$ cat config.mk
export PLATFORM = asap7
export DESIGN_NAME = lrsr_seq_ctrl_flat
export DESIGN_NICKNAME = d
export VERILOG_FILES = /design/src/rtl/lrsr_seq_ctrl_if.sv /design/src/rtl/lrsr_seq_ctrl.sv /design/src/flat_wrapper.sv
export SDC_FILE = /design/constraint.sdc
export NUM_CORES = 1
export LEC_CHECK = 0
export BUFFER_PORTS_ARGS = -buffer_cell BUFx2_ASAP7_75t_R
export CAP_MARGIN = 10
export CORE_AREA = 1 1 9 9.2
export CORNER = TC
export DETAILED_ROUTE_END_ITERATION = 10
export DIE_AREA = 0 0 10 10.2
export GPL_TIMING_DRIVEN = 0
export PLACE_DENSITY = 0.71
export SLEW_MARGIN = 20
export SYNTH_ARGS = -nofsm -noshare
export SYNTH_HDL_FRONTEND = slang
export SYNTH_SLANG_ARGS = --single-unit
$ cat constraint.sdc
# times in ps, capacitances in fF
create_clock -name clk -period 252 [get_ports clk]
set_clock_uncertainty 10 [all_clocks]
set_input_delay 50.4 -clock clk [delete_from_list [all_inputs] [get_ports clk]]
set_output_delay 50.4 -clock clk [all_outputs]
set_load 1 [all_outputs]
$ cat src/rtl/lrsr_seq_ctrl_if.sv
// rtl/lrsr_seq_ctrl_if.sv - command, load, unload and bit-stream handshakes of the shift-register sequencer
interface lrsr_seq_ctrl_if #(
  parameter int W  = 16,
  parameter int SW = 9
);
  logic          cmd_valid;
  logic          cmd_ready;
  logic [SW-1:0] cmd_shamt;
  logic          in_valid;
  logic          in_ready;
  logic [W-1:0]  in_data;
  logic          out_valid;
  logic          out_ready;
  logic [W-1:0]  out_data;
  logic          bit_valid;
  logic          bit_out;
  logic          done;

  modport master (
    output cmd_valid, cmd_shamt, in_valid, in_data, out_ready,
    input  cmd_ready, in_ready, out_valid, out_data, bit_valid, bit_out, done
  );

  modport slave (
    input  cmd_valid, cmd_shamt, in_valid, in_data, out_ready,
    output cmd_ready, in_ready, out_valid, out_data, bit_valid, bit_out, done
  );
endinterface

$ cat src/rtl/lrsr_seq_ctrl.sv
// rtl/lrsr_seq_ctrl.sv - load / left-shift / unload sequencer for the 256-bit left/right shift register
module lrsr_seq_ctrl #(
  parameter int W      = 16,
  parameter int NWORDS = 16,
  parameter int SW     = 9
) (
  input  logic                clk,
  input  logic                clr,
  lrsr_seq_ctrl_if.slave      bus,
  output logic                sr_clr,
  output logic                sr_we,
  output logic                sr_sel_ls,
  output logic [W-1:0]        sr_regin,
  input  logic [W-1:0]        sr_regout,
  input  logic                sr_b256
);
  localparam int             WCW   = $clog2(NWORDS);
  localparam logic [SW-1:0]  SHMAX = SW'(NWORDS * W);
  localparam logic [WCW-1:0] WLAST = WCW'(NWORDS - 1);

  typedef enum logic [1:0] {IDLE, LOAD, SHIFT, UNLOAD} state_t;

  state_t         state, next;
  logic [WCW-1:0] wcnt;
  logic [SW-1:0]  bcnt;
  logic [SW-1:0]  shamt;
  logic           bit_valid_q;
  logic           done_q;
  logic           cmd_ready, in_ready, out_valid;

  always_ff @(posedge clk) begin
    if (clr) begin
      state       <= IDLE;
      wcnt        <= '0;
      bcnt        <= '0;
      shamt       <= '0;
      bit_valid_q <= 1'b0;
      done_q      <= 1'b0;
    end else begin
      state       <= next;
      // the shifted-out bit lands in sr_b256 one edge after each shift cycle
      bit_valid_q <= (state == SHIFT);
      done_q      <= (state == UNLOAD) && bus.out_ready && (wcnt == WLAST);
      case (state)
        IDLE: if (bus.cmd_valid) begin
          shamt <= (bus.cmd_shamt > SHMAX) ? SHMAX : bus.cmd_shamt;
          wcnt  <= '0;
        end
        LOAD: if (bus.in_valid) begin
          wcnt <= (wcnt == WLAST) ? '0 : wcnt + WCW'(1);
          if (wcnt == WLAST) bcnt <= '0;
        end
        SHIFT:  bcnt <= bcnt + SW'(1);
        UNLOAD: if (bus.out_ready) wcnt <= (wcnt == WLAST) ? '0 : wcnt + WCW'(1);
        default: ;
      endcase
    end
  end

  always_comb begin
    next      = state;
    cmd_ready = 1'b0;
    in_ready  = 1'b0;
    out_valid = 1'b0;
    sr_we     = 1'b0;
    sr_sel_ls = 1'b0;
    sr_regin  = '0;
    case (state)
      IDLE: begin
        cmd_ready = 1'b1;
        if (bus.cmd_valid) next = LOAD;
      end
      LOAD: begin
        in_ready = 1'b1;
        if (bus.in_valid) begin
          sr_we    = 1'b1;
          sr_regin = bus.in_data;
          if (wcnt == WLAST) next = (shamt == '0) ? UNLOAD : SHIFT;
        end
      end
      SHIFT: begin
        sr_we     = 1'b1;
        sr_sel_ls = 1'b1;
        if (bcnt == shamt - SW'(1)) next = UNLOAD;
      end
      UNLOAD: begin
        out_valid = 1'b1;
        // zeros shifted in at the top leave the register cleared after the last word
        if (bus.out_ready) begin
          sr_we = 1'b1;
          if (wcnt == WLAST) next = IDLE;
        end
      end
      default: next = IDLE;
    endcase
    if (clr) begin
      next      = IDLE;
      cmd_ready = 1'b0;
      in_ready  = 1'b0;
      out_valid = 1'b0;
      sr_we     = 1'b0;
      sr_sel_ls = 1'b0;
      sr_regin  = '0;
    end
  end

  assign sr_clr        = clr | ((state == IDLE) & bus.cmd_valid);
  assign bus.cmd_ready = cmd_ready;
  assign bus.in_ready  = in_ready;
  assign bus.out_valid = out_valid;
  assign bus.out_data  = sr_regout;
  assign bus.bit_valid = bit_valid_q;
  assign bus.bit_out   = sr_b256;
  assign bus.done      = done_q;
endmodule
$ cat src/flat_wrapper.sv
// flat-port wrapper written by rule: the top's interface ports become plain ports
module lrsr_seq_ctrl_flat 
#(
  parameter int W      = 16,
  parameter int NWORDS = 16,
  parameter int SW     = 9
)
  (clk, clr, sr_clr, sr_we, sr_sel_ls, sr_regin, sr_regout, sr_b256, bus_cmd_valid, bus_cmd_shamt, bus_in_valid, bus_in_data, bus_out_ready, bus_cmd_ready, bus_in_ready, bus_out_valid, bus_out_data, bus_bit_valid, bus_bit_out, bus_done);
  lrsr_seq_ctrl_if #(.W(W), .SW(SW)) bus_i ();
  input  logic clk;
  input  logic clr;
  output logic sr_clr;
  output logic sr_we;
  output logic sr_sel_ls;
  output logic [W-1:0] sr_regin;
  input  logic [W-1:0] sr_regout;
  input  logic sr_b256;
  input wire logic [$bits(bus_i.cmd_valid)-1:0] bus_cmd_valid;
  input wire logic [$bits(bus_i.cmd_shamt)-1:0] bus_cmd_shamt;
  input wire logic [$bits(bus_i.in_valid)-1:0] bus_in_valid;
  input wire logic [$bits(bus_i.in_data)-1:0] bus_in_data;
  input wire logic [$bits(bus_i.out_ready)-1:0] bus_out_ready;
  output wire logic [$bits(bus_i.cmd_ready)-1:0] bus_cmd_ready;
  output wire logic [$bits(bus_i.in_ready)-1:0] bus_in_ready;
  output wire logic [$bits(bus_i.out_valid)-1:0] bus_out_valid;
  output wire logic [$bits(bus_i.out_data)-1:0] bus_out_data;
  output wire logic [$bits(bus_i.bit_valid)-1:0] bus_bit_valid;
  output wire logic [$bits(bus_i.bit_out)-1:0] bus_bit_out;
  output wire logic [$bits(bus_i.done)-1:0] bus_done;
  assign bus_i.cmd_valid = bus_cmd_valid;
  assign bus_i.cmd_shamt = bus_cmd_shamt;
  assign bus_i.in_valid = bus_in_valid;
  assign bus_i.in_data = bus_in_data;
  assign bus_i.out_ready = bus_out_ready;
  assign bus_cmd_ready = bus_i.cmd_ready;
  assign bus_in_ready = bus_i.in_ready;
  assign bus_out_valid = bus_i.out_valid;
  assign bus_out_data = bus_i.out_data;
  assign bus_bit_valid = bus_i.bit_valid;
  assign bus_bit_out = bus_i.bit_out;
  assign bus_done = bus_i.done;
  lrsr_seq_ctrl #(.W(W), .NWORDS(NWORDS), .SW(SW)) u_core (.clk(clk), .clr(clr), .bus(bus_i), .sr_clr(sr_clr), .sr_we(sr_we), .sr_sel_ls(sr_sel_ls), .sr_regin(sr_regin), .sr_regout(sr_regout), .sr_b256(sr_b256));
endmodule
======== Yosys cells after proc, flatten, opt, wreduce, memory -nomap -nowiden ========
Cells that the tools add are included.
storage, ports and cells
  register bits ........................... 26
  input port bits ......................... 47
  output and inout port bits .............. 41
cells by class
  add/subtract/negate cells ............... 3
  order comparisons ....................... 1
  equal/unequal tests ..................... 11
  multiplexer cells ....................... 32
  bitwise gates (word level) .............. 2
  reduce and logical (&&, ||, !) cells .... 10
operators with widths
  operator               count
  $mux W16               3
  $mux W9                3
  $pmux W9 S2            1
  $mux W4                4
  $mux W1                12
  $mux W2                6
  $pmux W4 S3            1
  $ne A2 B2 Y1 const B   5
  $add A9 B1 Y9 const B  1
  $eq A9 B9 Y1           1
  $gt A9 B9 Y1 const B   1
  $logic_not A9 Y1       1
  $sub A9 B1 Y9 const B  1
  $pmux W2 S4            1
  $reduce_and A6 Y1      1
  $add A4 B1 Y4 const B  1
  $eq A2 B2 Y1 const B   2
  $eq A4 B4 Y1 const B   1
  $reduce_and A4 Y1      1
  $pmux W1 S3            1
  $reduce_and A3 Y1      1
  $reduce_bool A3 Y1     1
  $eq A2 B1 Y1 const B   1
  $logic_and A1 B1 Y1    2
  other kinds (6)        6

======== Depth between registers and ports, before layout ========
  depth after elaboration ................. 5
  mapped depth ............................ 6
  mapped depth without buffers ............ 5

======== Least setup slack after synthesis ========
No wires, ideal clock.
  kind .................................... register -> output
  from .................................... reg u_core.state[0]
  to ...................................... out sr_regin[10]
  arrival time ............................ 220.7 ps
  data required time ...................... 191.6 ps
  setup slack ............................. -29.1 ps
  stages on the path, launching flop included .. 7
  path buffers ............................ 3
  cell sequence ........................... DFFHQNx1 BUFx2 BUFx2 NOR2x1 AND3x1 BUFx2 AND2x2
between the ends
  longest elaborated chain between the ends .. 3
ends and longest elaborated chain
  item                    line                 source
  start, declared         lrsr_seq_ctrl.sv:23  state_t state, next;
  start signal, assigned  lrsr_seq_ctrl.sv:40  state <= next;
  $eq A2 B1 Y1            lrsr_seq_ctrl.sv:68  case (state)
  $mux W16                lrsr_seq_ctrl.sv:68
  $mux W16                lrsr_seq_ctrl.sv:96  if (clr) begin
  end, declared           flat_wrapper.sv:15   output logic [W-1:0] sr_regin;
Every way passes these cells.

======== Worst setup path in the final report ========
  from .................................... reg u_core.state[0]
  to ...................................... out sr_regin[9]
The elaborated chain is that of the path after synthesis.

==> flow_summary.yaml <==
detailed_routing:
  firstDrtPassIters: 2
  wl_um: 575
  drtIter0Drc: 24
  drc: 0
  antenna_left: 0
  via_count: 2198
  wl_per_cell_um: 1.57
  vias_per_cell: 6.01
logic_synthesis:
  ys_top_cells_by_count: "INVx1 (27), DFFHQNx1 (26), BUFx2 (25), AND2x2 (24), AND3x1 (17)"
  avgSynthCellArea_um2: 0.117
  yosysTopAreaCell: "DFFHQNx1"
  synthTopCellsByArea: "DFFHQNx1 (30%), AND2x2 (8.4%), BUFx2 (7.3%)"
  dominantRegCellSynth: "DFFHQNx1"
  yosys_warnings: 1
  synth.top_cell.area_share: 0.304
  ys_seq_elements: 26
  synthCells: 214
  syn_nets: 261
  synthSimpleGateAreaFrac: 0.301
  synth_compound_area_frac: 0.178
  synth_comb_area_leader: "simple AND/OR/NAND/NOR gates"
  async_flop_share: 0
  synth_xor_area_frac: 0.0901
  netlist_area_um2: 24.9
  synth-seq-area-share: 0.304
  yosys.area_share.adder: 0
  yosysUniqueCellTypes: 26
  synth.most_common_cell: "INVx1"
job:
  cap_violations: 0
timing:
  holdWs_ps: 3.28
  max_freq_mhz: 3320
  slew_headroom: 0.809
  finalHoldViolations: 0
  fin_crit_sh: 1.19
  finalSetupViolations: 30
  slew_violations: 0
  finalCriticalPeriod_ps: 301
  tightest_slew_ps: 61.1
  fin_ws_ps: -49.1
  rsz0062_at_grt: "yes"
worst_hold_path:
  hold_path.class: "in2reg"
  hold_path_depth: 2
  hp-start: "bus_cmd_shamt[5]"
  worstHoldEndpoint: "u_core.shamt[5]"
floorplan:
  die_h_um: 10.2
  fp.coreArea_um2: 64.3
  die_area_um2: 102
  rows: 30
  start_util: 0.388
  die_w_um: 10
  pin_count: 88
power_and_ir_drop:
  p_per_area_mw_per_mm2: 9090
  max-vdd-ir-drop_v: 0.00392
  power_leakage_nw: 39.8
clock_tree:
  cts_sinks: 26
  cts.path.max_buffers: 2
  ctsHtreeMaxLevel: 1
  cts_tree: "built"
  cts-root-buf: "BUFx2"
  numCtsBuffers: 3
  clk_latency_ps: 51
  cts.reportedPaths.clkPinSlew_ps: 46
  cts-hold-fix-buffers: 0
cells_and_area:
  diodes: 0
  area_delta_synth_final_pct: 46.3
  nets: 354
  drive_gt1_frac: 0.605
  fin_util: 0.567
critical_path:
  worstPathMaxFanout: 5
  cp.arrival_ps: 241
  regToRegSetupSlack_ps: -36
  worst-r2r-cell-count: 7
  r2r_end: "u_core.wcnt[2]"
  cp.required_ps: 192
  path_class: "reg2out"
  r2r-start: "u_core.state[0]"
  worst_setup_path_start_kind: "flop"
  endpoint_kind: "output port"
placed_design:
  dpl.hpwl_um: 437
  gp_congestion: 0.525
  port_buffers: 69
global_route:
  grt_usage: 0.0683
  grt_pass1_wl_um: 898
  grt_overflow: 0
  grt_pass1_vias: 2143
  grt_max_degree: 15
outcome:
  outcome: "complete, but fails checks"
  violations: "setup timing"
[worst max-delay path by stage]
| stage | from | end | slack (ps) | cells after the start |
|---|---|---|---|---|
| 2_1_floorplan | u_core.bcnt[1] | u_core.bcnt[8] | -13 | 6 |
| 3_3_place_gp | u_core.bcnt[0] | u_core.bcnt[8] | -28 | 5 |
| 3_5_place_dp | u_core.bcnt[0] | u_core.bcnt[8] | -28 | 5 |
| 4_1_cts | u_core.state[0] | sr_regin[2] | -57 | 7 |
| 5_1_grt | u_core.state[0] | sr_regin[4] | -57 | 6 |
| 6_report | u_core.state[0] | sr_regin[9] | -49 | 6 |
[flip-flops by register name, indices dropped and copies added, names as in the netlist]
register and flops:
u_core.state 2, u_core.bus.done 1, u_core.shamt 9, u_core.bus.bit_valid 1, u_core.wcnt 4, u_core.bcnt 9
[layout make-up]
| cell class | instances | area, um2 |
|---|---|---|
| multi-input cells | 135 | 15.5 |
| flip-flops and latches | 26 | 7.58 |
| fillers | 338 | 27.8 |
| repair buffers | 90 | 8.00 |
| plain buffers | 24 | 2.04 |
| inverters | 27 | 1.24 |
| clock buffers | 4 | 0.335 |
| well taps | 60 | 1.75 |
[logic make-up (layout without fill, tap and decap cells)]
logic type / Yosys count / count (layout)
and+or+nand+nor: 82 / 82
buffers and inverters: 53 / 145
DFF: 26 / 26
xor gates and xnor gates: 14 / 14
AOI/OAI and AO/OA: 39 / 39
[power by group]
part | internal [W] | switching (W)
combinational | 0.0000849 | 0.0000550
sequential | 0.000129 | 0.00000530
clock | 0.0000196 | 0.0000376
total | 0.000234 | 0.0000979
[layer usage]
metal	share of wire	wire, um	vias up	track usage
M4	0.11	63	57	0.0321
M2	0.35	199	1104	0.135
M5	0.071	41	2	0.0308
M7	0	0	-	0
M1	-	-	893	-
M3	0.47	270	142	0.135
M6	0	0	0	0
[metrics by stage]
stage | cell area (um2) | cells | power [W] | setup slack [ps] | setup TNS, ps
after floorplan | 25.3 | 214 | 0.000218 | -13.4 | -20.1
after global placement | 32.1 | 343 | 0.000244 | -27.7 | -413
after detailed placement | 32.1 | 343 | 0.000244 | -28.1 | -419
after CTS | 35.1 | 359 | 0.000326 | -57.0 | -1327
after global routing | 36.5 | 366 | 0.000340 | -56.9 | -1316
final | 36.5 | 366 | 0.000332 | -49.1 | -1111
[worst max-delay path, stage by stage (launching register included)]
cell	delay, ps
DFFHQNx1	67
BUFx6f	24
NOR2x2	11
AND3x4	31
BUFx6f	20
AND2x2	20
BUFx3	16
[layout by cell type (no fill, tap or decap), types with 6 or more instances in the layout]
cell       n
BUFx2     74
DFFHQNx1  26
INVx1     25
BUFx3     24
BUFx6f    19
AND2x2    14
AND3x1    14
OA21x2    11
AND2x4    10
OR3x1      9
NOR2x1     8
AO32x1     8
XOR2x2     7
XNOR2x2    7
OAI21x1    6
[repair_timing]
action | CTS | global route
setup buffers | 11 | 9
gates cloned | 1 | 0
endpoints found under the hold margin | 0 | 0
resized for setup | 46 | 17
pin swaps | 10 | 21
setup endpoints to repair | 31 | 33
Note: power is estimated with default switching activity, not from simulation.
